File: src/rtl/seq_mult_pkg.sv
// Shared types for the shift-add sequential multiplier.
package seq_mult_pkg;

  typedef enum logic [1:0] {
    ST_IDLE = 2'd0,
    ST_RUN  = 2'd1,
    ST_DONE = 2'd2
  } state_e;

endpackage

File: src/rtl/seq_mult_core_if.sv
// Start/abort/operand request and busy/done/product response bundle.
interface seq_mult_core_if #(parameter int WIDTH = 4);

  logic                 start;
  logic                 abort;
  logic [WIDTH-1:0]     multiplicand;
  logic [WIDTH-1:0]     multiplier;
  logic                 busy;
  logic                 done;
  logic [2*WIDTH-1:0]   product;

  modport master (output start, abort, multiplicand, multiplier,
                  input  busy, done, product);
  modport slave  (input  start, abort, multiplicand, multiplier,
                  output busy, done, product);

endinterface

File: src/rtl/mult_acc_reg.sv
// {C,H,L} accumulator: clear, load multiplier into L, or conditional add of M then shift right.
module mult_acc_reg #(parameter int WIDTH = 4) (
  input  logic               clk,
  input  logic               clr_n,
  input  logic               clear_i,
  input  logic               load_i,
  input  logic               add_shift_i,
  input  logic [WIDTH-1:0]   operand_i,
  input  logic [WIDTH-1:0]   m_i,
  output logic [2*WIDTH-1:0] hl_d_o
);

  logic             c_q;
  logic [WIDTH-1:0] h_q, l_q;
  logic [WIDTH:0]   sum;

  // C is always 0 after a shift, so folding it into the add is harmless
  assign sum    = {c_q, h_q} + (l_q[0] ? {1'b0, m_i} : '0);
  assign hl_d_o = {sum, l_q[WIDTH-1:1]};

  always_ff @(posedge clk or negedge clr_n) begin
    if (!clr_n) begin
      c_q <= 1'b0;
      h_q <= '0;
      l_q <= '0;
    end else if (clear_i) begin
      c_q <= 1'b0;
      h_q <= '0;
      l_q <= '0;
    end else if (load_i) begin
      c_q <= 1'b0;
      h_q <= '0;
      l_q <= operand_i;
    end else if (add_shift_i) begin
      c_q          <= 1'b0;
      {h_q, l_q}   <= hl_d_o;
    end
  end

endmodule

File: src/rtl/seq_mult_core.sv
// Unsigned shift-add multiplier: one 2*WIDTH product per WIDTH+1 cycles, with synchronous abort.
module seq_mult_core
  import seq_mult_pkg::*;
#(
  parameter int WIDTH = 4
) (
  input logic            clk,
  input logic            clr_n,
  seq_mult_core_if.slave bus
);

  localparam int CNT_W = $clog2(WIDTH + 1);

  state_e               state_q;
  logic [CNT_W-1:0]     cnt_q;
  logic [WIDTH-1:0]     m_q;
  logic [2*WIDTH-1:0]   product_q, hl_d;
  logic                 busy_q, done_q;
  logic                 load, add_shift;

  assign load      = bus.start && !bus.abort && (state_q == ST_IDLE || state_q == ST_DONE);
  assign add_shift = (state_q == ST_RUN) && !bus.abort;

  mult_acc_reg #(.WIDTH(WIDTH)) u_acc (
    .clk         (clk),
    .clr_n       (clr_n),
    .clear_i     (bus.abort),
    .load_i      (load),
    .add_shift_i (add_shift),
    .operand_i   (bus.multiplier),
    .m_i         (m_q),
    .hl_d_o      (hl_d)
  );

  always_ff @(posedge clk or negedge clr_n) begin
    if (!clr_n) begin
      state_q   <= ST_IDLE;
      cnt_q     <= '0;
      m_q       <= '0;
      product_q <= '0;
      busy_q    <= 1'b0;
      done_q    <= 1'b0;
    end else if (bus.abort) begin
      // product is deliberately kept; only the in-flight operation is dropped
      state_q <= ST_IDLE;
      cnt_q   <= '0;
      busy_q  <= 1'b0;
      done_q  <= 1'b0;
    end else begin
      done_q <= 1'b0;
      unique case (state_q)
        ST_IDLE, ST_DONE: begin
          if (bus.start) begin
            m_q     <= bus.multiplicand;
            cnt_q   <= CNT_W'(WIDTH);
            busy_q  <= 1'b1;
            state_q <= ST_RUN;
          end else begin
            state_q <= ST_IDLE;
          end
        end
        ST_RUN: begin
          cnt_q <= cnt_q - 1'b1;
          if (cnt_q == CNT_W'(1)) begin
            product_q <= hl_d;
            done_q    <= 1'b1;
            busy_q    <= 1'b0;
            state_q   <= ST_DONE;
          end
        end
        default: begin
          busy_q  <= 1'b0;
          state_q <= ST_IDLE;
        end
      endcase
    end
  end

  assign bus.busy    = busy_q;
  assign bus.done    = done_q;
  assign bus.product = product_q;

endmodule

File: src/flat_wrapper.sv
// flat-port wrapper written by rule: the top's interface ports become plain ports
module seq_mult_core_flat import seq_mult_pkg::*;
#(
  parameter int WIDTH = 4
)
  (clk, clr_n, bus_start, bus_abort, bus_multiplicand, bus_multiplier, bus_busy, bus_done, bus_product);
  seq_mult_core_if #(.WIDTH(WIDTH)) bus_i ();
  input logic clk;
  input logic clr_n;
  input wire logic [$bits(bus_i.start)-1:0] bus_start;
  input wire logic [$bits(bus_i.abort)-1:0] bus_abort;
  input wire logic [$bits(bus_i.multiplicand)-1:0] bus_multiplicand;
  input wire logic [$bits(bus_i.multiplier)-1:0] bus_multiplier;
  output wire logic [$bits(bus_i.busy)-1:0] bus_busy;
  output wire logic [$bits(bus_i.done)-1:0] bus_done;
  output wire logic [$bits(bus_i.product)-1:0] bus_product;
  assign bus_i.start = bus_start;
  assign bus_i.abort = bus_abort;
  assign bus_i.multiplicand = bus_multiplicand;
  assign bus_i.multiplier = bus_multiplier;
  assign bus_busy = bus_i.busy;
  assign bus_done = bus_i.done;
  assign bus_product = bus_i.product;
  seq_mult_core #(.WIDTH(WIDTH)) u_core (.clk(clk), .clr_n(clr_n), .bus(bus_i));
endmodule
File: config.mk
export PLATFORM = ihp-sg13g2
export DESIGN_NAME = seq_mult_core_flat
export DESIGN_NICKNAME = d
export VERILOG_FILES = /design/src/rtl/seq_mult_pkg.sv /design/src/rtl/seq_mult_core_if.sv /design/src/rtl/mult_acc_reg.sv /design/src/rtl/seq_mult_core.sv /design/src/flat_wrapper.sv
export SDC_FILE = /design/constraint.sdc
export NUM_CORES = 1
export LEC_CHECK = 0
export ABC_AREA = 0
export CAP_MARGIN = 20
export CORE_ASPECT_RATIO = 1.1
export CORE_MARGIN = 20
export CORE_UTILIZATION = 45
export CTS_BUF_LIST = sg13g2_buf_8
export CTS_CLUSTER_DIAMETER = 60
export DETAILED_ROUTE_END_ITERATION = 10
export DONT_BUFFER_PORTS = 1
export PLACE_DENSITY = 0.59
export SYNTH_ARGS = -nofsm -noshare
export SYNTH_HDL_FRONTEND = slang
export SYNTH_SLANG_ARGS = --single-unit
File: constraint.sdc
create_clock -name clk -period 1.2 [get_ports clk]
set_input_delay 0.12 -clock clk [delete_from_list [all_inputs] [get_ports clk]]
set_output_delay 0.12 -clock clk [all_outputs]
set_load 0.05 [all_outputs]
File: ihp-sg13g2_excerpts/config.mk
# From ihp-sg13g2/config.mk (excerpt)
# The design's config.mk overrides what is set with ?=.
export DONT_USE_CELLS += \
sg13g2_lgcp_1 \
sg13g2_sighold \
sg13g2_slgcp_1 \
sg13g2_dfrbp_2
export CORE_MARGIN ?= 17.5
export PLACE_DENSITY ?= 0.65
export MIN_ROUTING_LAYER    ?= Metal2
export MAX_ROUTING_LAYER    ?= Metal5
File: ihp-sg13g2_excerpts/tech.lef
# From ihp-sg13g2/lef/sg13g2_tech.lef (excerpt)
LAYER Metal2
  TYPE ROUTING ;
  DIRECTION VERTICAL ;
  PITCH 0.48 ;
  WIDTH 0.20 ;
END Metal2
LAYER Metal3
  TYPE ROUTING ;
  DIRECTION HORIZONTAL ;
  PITCH 0.42 ;
  WIDTH 0.20 ;
END Metal3
LAYER Metal4
  TYPE ROUTING ;
  DIRECTION VERTICAL ;
  PITCH 0.48 ;
  WIDTH 0.20 ;
END Metal4
LAYER Metal5
  TYPE ROUTING ;
  DIRECTION HORIZONTAL ;
  PITCH 0.42 ;
  WIDTH 0.20 ;
END Metal5
# From ihp-sg13g2/lef/sg13g2_stdcell.lef (excerpt)
SITE CoreSite
  CLASS CORE ;
  SIZE 0.48 BY 3.78 ;
END CoreSite
File: ihp-sg13g2_excerpts/setRC.tcl
# From ihp-sg13g2/setRC.tcl (excerpt)
# Resistance in kohm and capacitance in pF, per um of wire. Final timing uses extracted values instead.
set_layer_rc -layer Metal2 -resistance 2.53519E-03 -capacitance 1.69121E-04
set_layer_rc -layer Metal3 -resistance 1.54329E-03 -capacitance 1.82832E-04
set_layer_rc -layer Metal4 -resistance 6.31424E-04 -capacitance 1.66454E-04
set_layer_rc -layer Metal5 -resistance 6.84051E-04 -capacitance 8.57431E-05
set_wire_rc -signal -resistance 2.07259E-03 -capacitance 1.73072E-04
set_wire_rc -clock -resistance 2.48603E-03 -capacitance 1.44812E-04
File: ihp-sg13g2_excerpts/cells.lib
/* Excerpt of the cell library that the flow read, with its values unchanged. It holds, for a
   selection of cell families, the type with the most instances after synthesis (run 1). It also
   covers part of the worst setup path after synthesis (run 1). Some of that path's arcs have their
   delay table, with only the index points near the path's slews and loads. Of an arc's conditions,
   only those that set its delay on the path are kept. Other cells, attributes and tables are
   omitted. */
/* ihp-sg13g2/lib/sg13g2_stdcell_typ_1p20V_25C.lib */
library (sg13g2_stdcell_typ_1p20V_25C) {
  delay_model : table_lookup;
  capacitive_load_unit (1,pf);
  leakage_power_unit : "1pW";
  time_unit : "1ns";
  voltage_unit : "1V";
  input_threshold_pct_fall : 50;
  input_threshold_pct_rise : 50;
  nom_temperature : 25;
  nom_voltage : 1.2;
  output_threshold_pct_fall : 50;
  output_threshold_pct_rise : 50;
  slew_lower_threshold_pct_fall : 20;
  slew_lower_threshold_pct_rise : 20;
  slew_upper_threshold_pct_fall : 80;
  slew_upper_threshold_pct_rise : 80;
  operating_conditions (sg13g2_stdcell_typ_1p20V_25C) {
    process : 1;
    temperature : 25;
    voltage : 1.2;
  }
  lu_table_template (TIMING_DELAY_7x7ds1) {
    variable_1 : input_net_transition;
    variable_2 : total_output_net_capacitance;
  }
  cell (sg13g2_a21o_1) {
    area : 12.7008;
    cell_leakage_power : 158.296;
    pin (X) {
      direction : "output";
      function : "((A1*A2)+B1)";
    }
    pin (A1) {
      direction : "input";
      capacitance : 0.00271758;
      rise_capacitance : 0.00270998;
      fall_capacitance : 0.00272519;
    }
    pin (A2) {
      direction : "input";
      capacitance : 0.00280734;
      rise_capacitance : 0.00285139;
      fall_capacitance : 0.00276328;
    }
    pin (B1) {
      direction : "input";
      capacitance : 0.00263163;
      rise_capacitance : 0.00269596;
      fall_capacitance : 0.00256731;
    }
  }
  cell (sg13g2_buf_8) {
    area : 23.5872;
    pin (X) {
      direction : "output";
      function : "A";
      timing () {
        related_pin : "A";
        timing_sense : positive_unate;
        timing_type : combinational;
        cell_rise (TIMING_DELAY_7x7ds1) {
          index_1 ("0.174, 0.3294");
          index_2 ("0.001, 0.1872");
          values ( \
            "0.118276, 0.194256", \
            "0.153844, 0.234287" \
          );
        }
      }
    }
    pin (A) {
      direction : "input";
      capacitance : 0.00856578;
      rise_capacitance : 0.00870885;
      fall_capacitance : 0.00842272;
    }
  }
  cell (sg13g2_dfrbpq_1) {
    area : 48.9888;
    cell_leakage_power : 510.516;
    pin (Q) {
      direction : "output";
      function : "IQ";
      timing () {
        related_pin : "CLK";
        timing_sense : non_unate;
        timing_type : rising_edge;
        cell_rise (TIMING_DELAY_7x7ds1) {
          index_1 ("0.0186, 0.0966, 0.174");
          index_2 ("0.001, 0.0234, 0.039");
          values ( \
            "0.156312, 0.221556, 0.264872", \
            "0.193883, 0.259702, 0.303134", \
            "0.219552, 0.28525, 0.328671" \
          );
        }
      }
    }
    pin (CLK) {
      direction : "input";
      capacitance : 0.00276968;
      rise_capacitance : 0.00296935;
      fall_capacitance : 0.00253673;
    }
    pin (D) {
      direction : "input";
      capacitance : 0.00141962;
      rise_capacitance : 0.00140953;
      fall_capacitance : 0.00142972;
    }
    pin (RESET_B) {
      direction : "input";
      capacitance : 0.00508666;
      rise_capacitance : 0.00509659;
      fall_capacitance : 0.00507838;
    }
    ff (IQ,IQN) {
      clear : "RESET_B'";
      clocked_on : "CLK";
      next_state : "D";
    }
  }
  cell (sg13g2_mux2_1) {
    area : 18.144;
    pin (X) {
      direction : "output";
      function : "(!S*A0)+(S*A1)";
      timing () {
        related_pin : "S";
        timing_sense : negative_unate;
        timing_type : combinational;
        when : "(A0 * !A1)";
        cell_fall (TIMING_DELAY_7x7ds1) {
          index_1 ("0.0186, 0.0966");
          index_2 ("0.001, 0.0234");
          values ( \
            "0.138607, 0.204684", \
            "0.171992, 0.237997" \
          );
        }
      }
    }
    pin (A0) {
      direction : "input";
      capacitance : 0.00278055;
      rise_capacitance : 0.00282301;
      fall_capacitance : 0.00273808;
    }
    pin (A1) {
      direction : "input";
      capacitance : 0.00288461;
      rise_capacitance : 0.0029269;
      fall_capacitance : 0.00284232;
    }
    pin (S) {
      direction : "input";
      capacitance : 0.00505031;
      rise_capacitance : 0.00509659;
      fall_capacitance : 0.00500403;
    }
  }
  cell (sg13g2_nand2_1) {
    area : 7.2576;
    cell_leakage_power : 81.2456;
    pin (Y) {
      direction : "output";
      function : "!(A*B)";
    }
    pin (A) {
      direction : "input";
      capacitance : 0.00288593;
      rise_capacitance : 0.00292764;
      fall_capacitance : 0.00284422;
    }
    pin (B) {
      direction : "input";
      capacitance : 0.00297812;
      rise_capacitance : 0.00309603;
      fall_capacitance : 0.0028602;
    }
  }
  cell (sg13g2_nand2b_1) {
    area : 9.072;
    pin (Y) {
      direction : "output";
      function : "!(!A_N*B)";
      timing () {
        related_pin : "B";
        timing_sense : negative_unate;
        timing_type : combinational;
        cell_fall (TIMING_DELAY_7x7ds1) {
          index_1 ("0.0186, 0.0966, 0.174");
          index_2 ("0.001, 0.0234, 0.039");
          values ( \
            "0.0378554, 0.132506, 0.196462", \
            "0.0611691, 0.167966, 0.232847", \
            "0.0754259, 0.198831, 0.266945" \
          );
        }
      }
    }
    pin (A_N) {
      direction : "input";
      capacitance : 0.00224218;
      rise_capacitance : 0.0022721;
      fall_capacitance : 0.00221226;
    }
    pin (B) {
      direction : "input";
      capacitance : 0.00302537;
      rise_capacitance : 0.00314371;
      fall_capacitance : 0.00290704;
    }
  }
  cell (sg13g2_nor4_2) {
    area : 21.7728;
    pin (Y) {
      direction : "output";
      function : "!(A+B+C+D)";
      timing () {
        related_pin : "D";
        timing_sense : negative_unate;
        timing_type : combinational;
        cell_rise (TIMING_DELAY_7x7ds1) {
          index_1 ("0.0966, 0.174");
          index_2 ("0.001, 0.0468");
          values ( \
            "0.0865372, 0.365531", \
            "0.10441, 0.392836" \
          );
        }
      }
    }
    pin (A) {
      direction : "input";
      capacitance : 0.00575888;
      rise_capacitance : 0.00569235;
      fall_capacitance : 0.0058254;
    }
    pin (B) {
      direction : "input";
      capacitance : 0.00571716;
      rise_capacitance : 0.00569981;
      fall_capacitance : 0.0057345;
    }
    pin (C) {
      direction : "input";
      capacitance : 0.00567206;
      rise_capacitance : 0.00570015;
      fall_capacitance : 0.00564397;
    }
    pin (D) {
      direction : "input";
      capacitance : 0.00553397;
      rise_capacitance : 0.00571868;
      fall_capacitance : 0.00534926;
    }
  }
  cell (sg13g2_o21ai_1) {
    area : 9.072;
    cell_leakage_power : 126.64;
    pin (Y) {
      direction : "output";
      function : "!((A1+A2)*B1)";
    }
    pin (A1) {
      direction : "input";
      capacitance : 0.00337155;
      rise_capacitance : 0.00346418;
      fall_capacitance : 0.00327892;
    }
    pin (A2) {
      direction : "input";
      capacitance : 0.0033406;
      rise_capacitance : 0.00352754;
      fall_capacitance : 0.00315366;
    }
    pin (B1) {
      direction : "input";
      capacitance : 0.00320963;
      rise_capacitance : 0.00329962;
      fall_capacitance : 0.00311964;
    }
  }
}
## The excerpt's cells in the synthesized netlist (run 1)

Instances and area:

| cell | number | area (µm²) |
|---|---|---|
| dfrbpq_1 | 27 | 1,322.7 |
| nand2_1 | 24 | 174.2 |
| o21ai_1 | 9 | 81.6 |
| a21o_1 | 8 | 101.6 |
| mux2_1 | 7 | 127.0 |
| nand2b_1 | 2 | 18.1 |
| buf_8 | 1 | 23.6 |
| nor4_2 | 1 | 21.8 |
| other types (19) | 63 | 607.7 |
| total | 142 | 2,478.4 |

## Slew, load and delay along the worst setup path after synthesis (run 1)

No wires, ideal clock.

| start of the path | value |
|---|---|
| kind | reg-to-reg |
| launch clock arrival | 0.0000 ns |

Arcs:

| cell | timing arc | edge in and out | input transition (ns) | output load (pF) | arc delay (ns) | output arrival (ns) |
|---|---|---|---|---|---|---|
| dfrbpq_1 | CLK->Q | rise->rise | 0.0000 | 0.0182 | 0.1973 | 0.1973 |
| nand2b_1 | B->Y | rise->fall | 0.0831 | 0.0144 | 0.1198 | 0.3171 |
| nor4_2 | D->Y | fall->rise | 0.0992 | 0.0241 | 0.2278 | 0.5449 |
| buf_8 | A->X | rise->rise | 0.2630 | 0.0347 | 0.1528 | 0.6977 |
| mux2_1 | S->X | rise->fall | 0.0414 | 0.0014 | 0.1496 | 0.8474 |

| at the end point | value |
|---|---|
| data arrival time | 0.8474 ns |
| required time | 1.0766 ns |
| slack | 0.2293 ns |

==> impl_metrics.csv, run 1 <==
group,metric,value,unit
timing,setup_viol,0,
clock_network,cts.repair.resized,0,
die,start_util,0.4891,
global_routing,antenna_found_initial,0,
global_routing,overflow,0,
yosys,synth_cells,142,
cells_and_area,fin_nets,166,
clock_network,max-clock-path-buffers,2,
place,hpwlAfterDp,3.152,mm
clock_network,cts_buffers,5,
place,placed_cells,147,
detailed_routing,ant_nets,0,
clock_network,clk_pin_slew,30,ps
job,cap_violations,0,
cells_and_area,antenna-diode-count,0,
global_routing,grt_usage,0.04703,
yosys,synthesis.area,0.002478,mm^2
setup_path,required,1220,ps
detailed_routing,wl,4.130,mm
setup_path,endpoint_kind,"flop",
place,io_buffer_count,0,
clock_network,postCtsSetupBuffers,0,
detailed_routing,wl_per_cell,26.99,um
place,dpl_cell_area,0.002491,mm^2
setup_path,cp_max_fo,5,
die,row_count,19,
power,peakVddDrop,6.853,mV
yosys,synth_ff_type,"dfrbpq_1",
global_routing,use_metal4,0,
global_routing,use_metal3,0.06938,
die,die_h,117.8,um
die,pin_count,22,
cells_and_area,drive_gt1_frac,0.05229,
yosys,seq_area_frac_synth,0.5337,
timing,relSlewSlack,0.8742,
place,gp_congestion,0.4925,
clock_network,h-tree-depth,2,
clock_network,cts_tree,"built",
die,taps,0,
status,status,"completed",
yosys,syn_area_per_cell,17.45,um^2
timing,drv_fanout,0,
die,core_area,0.005068,mm^2
detailed_routing,drt_first_pass_iters,4,
clock_network,cts_root_buf,"buf_8",
setup_path,worstSetupStartpointType,"flop",
timing,drv_slew,0,
timing,tns,0,ps
timing,tightest_slew,315.5,ps
global_routing,top_usage_layer,"Metal2",
setup_path,critical_path_arrival,1110,ps
yosys,synth_cell_types,27,
cells_and_area,fin_cells,153,
setup_path,path_class,"reg -> reg",
die,die_w,110.8,um
cells_and_area,register_area,0.001323,mm^2
cells_and_area,fillers,300,
detailed_routing,via_per_inst,6.908,
yosys,synth_nets,154,
clock_network,clk_latency,140,ps
setup_path,r2r_slack,110,ps
detailed_routing,drc,0,
cells_and_area,area_growth,5.490,%
cells_and_area,stdcell_area,0.002615,mm^2
timing,post-route-period-util,0.9065,
global_routing,grt_pass1_vias,1030,
cells_and_area,utilization,0.5159,
clock_network,cts_hold_buf,0,
yosys,ys_warn_count,1,
clock_network,cts.sinks,27,
timing,period_minus_slack,1088,ps
min_path,hp-class,"in -> reg",
timing,fmax,0.9193,GHz
global_routing,grt_util_metal2,0.1261,
detailed_routing,first_iter_violations,70,
yosys,ys_ff_latch,27,
timing,hold_viol,0,
power,p_per_area,892.0,mW/mm^2
cells_and_area,multi_input_area,0.001078,mm^2
detailed_routing,num_vias,1057,
die,die_area,0.01305,mm^2
timing,clock_skew,1.963,ps
timing,rsz0062_at_grt,"no",
global_routing,grt_max_degree,28,
global_routing,grt_pass1_wl,6.688,mm
power,p_leak,163.0,nW
==> sequential cells by signal (all words and copies together), names as in the netlist <==
| register | count |
|---|---|
| u_core.bus.busy | 1 |
| u_core.bus.done | 1 |
| u_core.bus.product | 8 |
| u_core.cnt_q | 3 |
| u_core.m_q | 4 |
| u_core.state_q | 2 |
| u_core.u_acc.h_q | 4 |
| u_core.u_acc.l_q | 4 |
==> layout by cell type (no fill, tap or decap) <==
| cell | n |
|---|---|
| a21o_1 | 8 |
| nand2_1 | 24 |
| dfrbpq_1 | 27 |
| nor3_1 | 7 |
| xnor2_1 | 3 |
| nor2_2 | 1 |
| and3_1 | 1 |
| a21oi_1 | 8 |
| or2_1 | 2 |
| nor2_1 | 8 |
| nor4_1 | 1 |
| mux2_1 | 7 |
| o21ai_1 | 9 |
| nor4_2 | 1 |
| buf_8 | 5 |
| and2_1 | 4 |
| inv_1 | 7 |
| nand3_1 | 4 |
| a221oi_1 | 3 |
| nand2b_1 | 2 |
| buf_1 | 8 |
| xor2_1 | 2 |
| nand2b_2 | 1 |
| nor2b_1 | 3 |
| a22oi_1 | 3 |
| nand4_1 | 4 |
==> layer usage <==
metal | wire length [um] | vias to the layer above
Metal5 | 0 | -
Metal4 | 128 | 0
Metal3 | 1702 | 23
Metal2 | 2299 | 489
Metal1 | - | 545
==> area by class of cell <==
cell class,instances,area share
clock buffers,5,0.04511
multi-input cells,106,0.4122
repair buffers,8,0.02221
clock inverters,1,0.002082
flip-flops and latches,27,0.5059
inverters,6,0.01249
==> cells in the mapped netlist (all sizes together), types with 3 or more instances <==
cell type | instances | share of area
buf | 3 | 0.018
a221oi | 3 | 0.018
nor2 | 9 | 0.028
and2 | 4 | 0.015
nand2 | 24 | 0.070
nor2b | 3 | 0.011
mux2 | 7 | 0.051
a21oi | 8 | 0.029
nand4 | 4 | 0.018
a21o | 8 | 0.041
a22oi | 3 | 0.013
o21ai | 9 | 0.033
nand2b | 3 | 0.013
nand3 | 4 | 0.015
inv | 6 | 0.013
dfrbpq | 27 | 0.53
xnor2 | 3 | 0.018
nor3 | 7 | 0.026
==> critical path, stage by stage (launching register included) <==
cell      delay [ps]
dfrbpq_1         230
and2_1           130
a221oi_1          80
a221oi_1         280
a21o_1           170
nand3_1           70
==> metrics by stage <==
| stage | power, mW | setup slack (ps) | hold slack [ps] |
|---|---|---|---|
| after floorplan | 1.759 | 229.3 | 172.7 |
| after global placement | 1.819 | 114.6 | 179.5 |
| after detailed placement | 1.824 | 123.9 | 179.5 |
| after CTS | 2.347 | 97.42 | 24.10 |
| after global routing | 2.408 | 6.043 | 20.50 |
| final | 2.332 | 112.2 | 28.03 |
==> report_power, final <==
group          internal, mW  switching (mW)  total (mW)
combinational        0.0968          0.0970       0.194
sequential             1.41           0.208        1.61
clock                 0.310           0.214       0.524
==> cell families (layout without fill, tap and decap cells) <==
kind of cell	count (synthesis)	count (layout)	synth area share
simple gates	63	63	0.2204
flops	27	27	0.5337
compound gates	31	31	0.1339
buf+inv	9	20	0.03148
xor+xnor	5	5	0.02928
mux	7	7	0.05125
==> final timing paths <==
kind                                    endpoint                 from  depth (start not counted)
max                        u_core.bus.product[6]  u_core.u_acc.h_q[0]                          5
min                              u_core.cnt_q[2]            bus_abort                          1
max reg2reg                u_core.bus.product[6]  u_core.u_acc.h_q[0]                          5
min reg2reg                  u_core.u_acc.l_q[2]  u_core.u_acc.l_q[2]                          2
max in group asynchronous          u_core.m_q[1]                clr_n                          0
min in group asynchronous        u_core.bus.busy                clr_n                          0
Power figures use the tool's default switching activity.
==> inputs of run 2 (changes only) <==
--- a/config.mk
+++ b/config.mk
@@ -16,3 +16,3 @@
 export DONT_BUFFER_PORTS = 1
-export PLACE_DENSITY = 0.59
+export PLACE_DENSITY_LB_ADDON = 0.2
 export SYNTH_ARGS = -nofsm -noshare
==> constraint.sdc (replaced) <==
create_clock -name clk -period 1.2 [get_ports clk]
set_input_delay 0.24 -clock clk [delete_from_list [all_inputs] [get_ports clk]]
set_output_delay 0.24 -clock clk [all_outputs]
set_load 0.05 [all_outputs]
==> run 2 against run 1 <==
Non-clock buffer count is 3 higher. Critical endpoint is now u_core.u_acc.h_q[2]. Critical path type unchanged. Die area stayed put. Via count is 1.4% higher. Fmax is 1.5% higher. Cell count is 2.0% higher. Wire length is 2.7% higher. Largest cell class unchanged. Register-to-register slack better by 20 ps.
==> impl_metrics.csv, run 2 (synthesis results as in run 1) <==
group,metric,value,unit
clock_network,max-clock-path-buffers,2,
min_path,hp-class,"in -> reg",
die,start_util,0.4891,
die,die_h,117.8,um
timing,period_minus_slack,1072,ps
cells_and_area,layout_commonest_cell,"dfrbpq_1",
setup_path,cp_max_fo,5,
setup_path,worstSetupStartpointType,"flop",
setup_path,r2r_cells,5,
detailed_routing,wl,4.241,mm
clock_network,clk_pin_slew,30,ps
detailed_routing,ant_nets,0,
cells_and_area,area_growth,6.515,%
global_routing,antenna_found_initial,0,
detailed_routing,wl_per_cell,27.19,um
clock_network,cts.sinks,27,
setup_path,endpoint_kind,"flop",
place,hpwlAfterDp,3.252,mm
die,pin_count,22,
die,die_area,0.01305,mm^2
detailed_routing,drc,0,
timing,drv_slew,0,
timing,fmax,0.9330,GHz
detailed_routing,num_vias,1072,
setup_path,critPathMaxStageDelay,270,ps
job,cap_violations,0,
min_path,min_delay_path_depth,1,
timing,relSlewSlack,0.8792,
global_routing,grt_usage,0.04742,
setup_path,critical_path_arrival,1090,ps
die,row_count,19,
timing,clock_skew,2.164,ps
clock_network,cts_root_buf,"buf_8",
detailed_routing,via_per_inst,6.872,
clock_network,cts_tree,"built",
setup_path,cp.buffers_inverters,0,
timing,setup_viol,0,
clock_network,h-tree-depth,2,
timing,tightest_slew,302.9,ps
global_routing,grt_pass1_wl,6.912,mm
setup_path,critical_path_depth,5,
status,status,"completed",
global_routing,grt_max_degree,28,
detailed_routing,drt_first_pass_iters,4,
cells_and_area,antenna-diode-count,0,
die,taps,0,
cells_and_area,fillers,283,
timing,hold_viol,0,
clock_network,cts_buffers,5,
cells_and_area,largest_reg_flops,8,
timing,drv_fanout,0,
setup_path,path_class,"reg -> reg",
die,core_area,0.005068,mm^2
power,peakVddDrop,7.445,mV
timing,rsz0062_at_grt,"no",
setup_path,cp_slowest_cell,"a221oi_1",
cells_and_area,fin_nets,169,
power,p_leak,164.3,nW
setup_path,critPathTopFamily,"compound AO/OA/AOI/OAI gates",
cells_and_area,drive_gt1_frac,0.06410,
place,io_buffer_count,0,
timing,whs,150.0,ps
place,gp_congestion,0.4902,
global_routing,overflow,0,
power,p_per_area,879.2,mW/mm^2
timing,post-route-period-util,0.8932,
timing,tns,0,ps
setup_path,cp_common_cell,"a221oi_1",
clock_network,clk_latency,140,ps
global_routing,grt_pass1_vias,1109,
cells_and_area,final_cell_mix,"dfrbpq_1 (27), nand2_1 (24), o21ai_1 (9), buf_1 (9)",
die,die_w,110.8,um
detailed_routing,first_iter_violations,39,
setup_path,required,1220,ps
setup_path,path_cells,"and2_1 -> a221oi_1 -> a221oi_1 -> a21o_1 -> nand3_1",
## run 2: cell count changes in the layout (fill, tap and decap cells not counted), sizes merged
| cell | before | now |
|---|---|---|
| buf | 13 | 16 |
## run 2: what timing repair did
item	CTS	global route
setup buffers	0	0
gates resized for setup	0	1
hold buffers	0	0
setup endpoints to repair	0	2
## run 2: layout make-up
cell class                      instances  area, um^2  area share
Sequential cell                        27        1323      0.5010
Multi-Input combinational cell        106        1078      0.4082
Clock buffer                            5       117.9     0.04467
Inverter                                6       32.66     0.01237
Timing Repair Buffer                   11       83.46     0.03162
Clock inverter                          1       5.443    0.002062
## run 2: per-stage QoR
stage	area, um^2	setup slack, ps	cells	utilization	power, mW
4_1_cts	2638	71.74	156	0.5206	2.346
2_1_floorplan	2478	178.1	142	-	1.759
3_3_place_gp	2515	72.07	150	0.4962	1.819
5_1_grt	2640	19.61	156	0.5209	2.412
3_5_place_dp	2515	76.02	150	0.4962	1.827
6_report	2640	128.1	156	0.5209	2.321
## run 2: per-layer routing
layer,global-route usage,wire (um),up-vias
Metal1,-,-,549
Metal2,0.1184,2265,488
Metal3,0.07654,1836,33
Metal4,0,137,2
Metal5,0,2,-
## run 2: where the power goes
| part | internal [mW] | switching (mW) |
|---|---|---|
| registers | 1.41 | 0.208 |
| logic | 0.0989 | 0.0964 |
| clock network | 0.310 | 0.201 |
## run 2: final timing paths
kind | start | endpoint | slack, ps
hold reg to reg | u_core.u_acc.l_q[2] | u_core.u_acc.l_q[2] | 300
setup reg to reg | u_core.u_acc.h_q[0] | u_core.u_acc.h_q[2] | 130
hold / removal | bus_abort | u_core.cnt_q[2] | 150
setup / recovery | u_core.u_acc.h_q[0] | u_core.u_acc.h_q[2] | 130
max in group asynchronous | clr_n | u_core.bus.done | 980
min in group asynchronous | clr_n | u_core.bus.product[5] | 200
==> inputs of run 3 (changes only) <==
CTS_BUF_LIST = sg13g2_buf_4 sg13g2_buf_8   (was sg13g2_buf_8)
==> run 3 against run 2 <==
Cell area fell by 1.7%. Clock-buffer cell count did not move. Fmax barely moved. Register-to-register slack barely moved. Wire length rose by 1.1%. Via count fell by 0.75%. Non-clock buffer count did not move. Total power fell by 7.6%. Die area did not move. Sequential cell count did not move. Worst setup slack barely moved. Critical endpoint unchanged. Largest cell class unchanged. Largest power group unchanged. Highest routed layer is now Metal4.
==> impl_metrics.csv, run 3 (synthesis results as in run 1) <==
group,metric,value,unit
setup_path,critPathMaxStageDelay,260,ps
job,cap_violations,0,
cells_and_area,multi_input_area,0.001078,mm^2
cells_and_area,antenna-diode-count,0,
min_path,min_delay_path_depth,1,
min_path,hp-class,"in -> reg",
clock_network,cts_hold_buf,0,
die,core_area,0.005068,mm^2
timing,post-route-period-util,0.8933,
die,die_area,0.01305,mm^2
status,status,"completed",
clock_network,cts_root_buf,"buf_4",
clock_network,max-clock-path-buffers,2,
timing,relSlewSlack,0.8804,
detailed_routing,ant_nets,0,
cells_and_area,utilization,0.5120,
clock_network,postCtsSetupBuffers,0,
global_routing,grt_pass1_vias,1116,
timing,setup_viol,0,
setup_path,r2r_cells,5,
timing,fmax,0.9328,GHz
setup_path,startpoint,"u_core.u_acc.h_q[0]",
clock_network,h-tree-depth,2,
die,row_count,19,
cells_and_area,fin_cells,156,
setup_path,cp_max_fo,5,
place,dp_slack,76.02,ps
die,die_w,110.8,um
timing,drv_fanout,0,
setup_path,path_class,"reg -> reg",
setup_path,critical_path_arrival,1140,ps
detailed_routing,drt_first_pass_iters,4,
clock_network,clk_latency,190,ps
setup_path,required,1270,ps
power,switching_share,0.2277,
timing,tns,0,ps
setup_path,endpoint_kind,"flop",
detailed_routing,first_iter_violations,45,
setup_path,cp_slowest_cell,"a221oi_1",
global_routing,grt_max_degree,28,
cells_and_area,register_area,0.001323,mm^2
die,start_util,0.4891,
setup_path,rr_endpoint,"u_core.u_acc.h_q[2]",
die,taps,0,
timing,hold_viol,0,
cells_and_area,fillers,290,
setup_path,path_cells,"and2_1 -> a221oi_1 -> a221oi_1 -> a21o_1 -> nand3_1",
detailed_routing,num_vias,1064,
timing,whs,91.91,ps
place,gp_congestion,0.4902,
clock_network,clk_pin_slew,50,ps
detailed_routing,wl_per_cell,27.49,um
detailed_routing,drc,0,
timing,rsz0062_at_grt,"no",
cells_and_area,layout_commonest_cell,"dfrbpq_1",
setup_path,worstReg2RegStart,"u_core.u_acc.h_q[0]",
power,p_per_area,826.9,mW/mm^2
setup_path,r2r_slack,130,ps
timing,setup_slack,128.0,ps
global_routing,antenna_found_initial,0,
setup_path,worstSetupStartpointType,"flop",
power,internal_power,1.657,mW
clock_network,cts.repair.resized,0,
timing,drv_slew,0,
power,power,2.145,mW
place,placed_cells,150,
detailed_routing,wl_metal2,2.284,mm
die,pin_count,22,
cells_and_area,drive_gt1_frac,0.06410,
setup_path,cp.buffers_inverters,0,
place,dpl_cell_area,0.002515,mm^2
setup_path,critical_path_depth,5,
detailed_routing,dr_wl_metal4,161,um
clock_network,cts_tree,"built",
power,p_seq_frac,0.750,
power,pwr-share-clk,0.159,
clock_network,cts_buffers,5,
detailed_routing,wl_metal3,1.843,mm
power,netSwitchingPower,0.4884,mW
detailed_routing,wl,4.289,mm
power,peakVddDrop,3.993,mV
place,io_buffer_count,0,
cells_and_area,area_growth,4.685,%
clock_network,cts.sinks,27,
cells_and_area,final_cell_mix,"dfrbpq_1 (27), nand2_1 (24), o21ai_1 (9), buf_1 (9)",
setup_path,cp_common_cell,"a221oi_1",
power,combPwrFrac,0.091,
setup_path,critPathTopFamily,"compound AO/OA/AOI/OAI gates",
cells_and_area,stdcell_area,0.002595,mm^2
detailed_routing,via_per_inst,6.821,
timing,period_minus_slack,1072,ps
global_routing,grt_usage,0.04774,
power,p_leak,164.5,nW
global_routing,overflow,0,
cells_and_area,fin_nets,169,
place,hpwlAfterDp,3.252,mm
timing,tightest_slew,300.0,ps
timing,clock_skew,4.685,ps
cells_and_area,largest_reg_flops,8,
die,die_h,117.8,um
setup_path,crit_end,"u_core.u_acc.h_q[2]",
global_routing,grt_pass1_wl,6.926,mm
## run 3: cell types whose count changed in the layout (fill, tap and decap cells not counted)
cell   before  now
buf_8       5    0
buf_4       0    5
## run 3: final cells by class
| class | count | area share |
|---|---|---|
| Sequential cell | 27 | 0.5098 |
| Multi-Input combinational cell | 106 | 0.4154 |
| Timing Repair Buffer | 11 | 0.03217 |
| Clock buffer | 5 | 0.02797 |
| Inverter | 6 | 0.01259 |
| Clock inverter | 1 | 0.002098 |
## run 3: routing by layer
layer / share of wire / track usage
Metal4: 0.038 / 0
Metal3: 0.43 / 0.07572
Metal2: 0.53 / 0.1210
Metal5: 0 / 0
## run 3: worst min-delay path by stage
| stage | end | startpoint | slack (ps) |
|---|---|---|---|
| 3_3_place_gp | u_core.u_acc.l_q[2] | u_core.u_acc.l_q[2] | 290 |
| 3_5_place_dp | u_core.u_acc.l_q[2] | u_core.u_acc.l_q[2] | 300 |
| 4_1_cts | u_core.cnt_q[2] | bus_abort | 90 |
| 6_report | u_core.cnt_q[2] | bus_abort | 90 |
| 5_1_grt | u_core.bus.busy | bus_abort | 80 |
| 2_1_floorplan | u_core.u_acc.l_q[2] | u_core.u_acc.l_q[2] | 280 |
## run 3: power groups by stage
stage | Combinational (mW) | Sequential [mW] | Clock [mW]
after CTS | 0.197 | 1.61 | 0.354
after floorplan | 0.161 | 1.60 | 0
after global routing | 0.224 | 1.63 | 0.379
final | 0.196 | 1.61 | 0.341
after global placement | 0.191 | 1.63 | 0
after detailed placement | 0.195 | 1.63 | 0
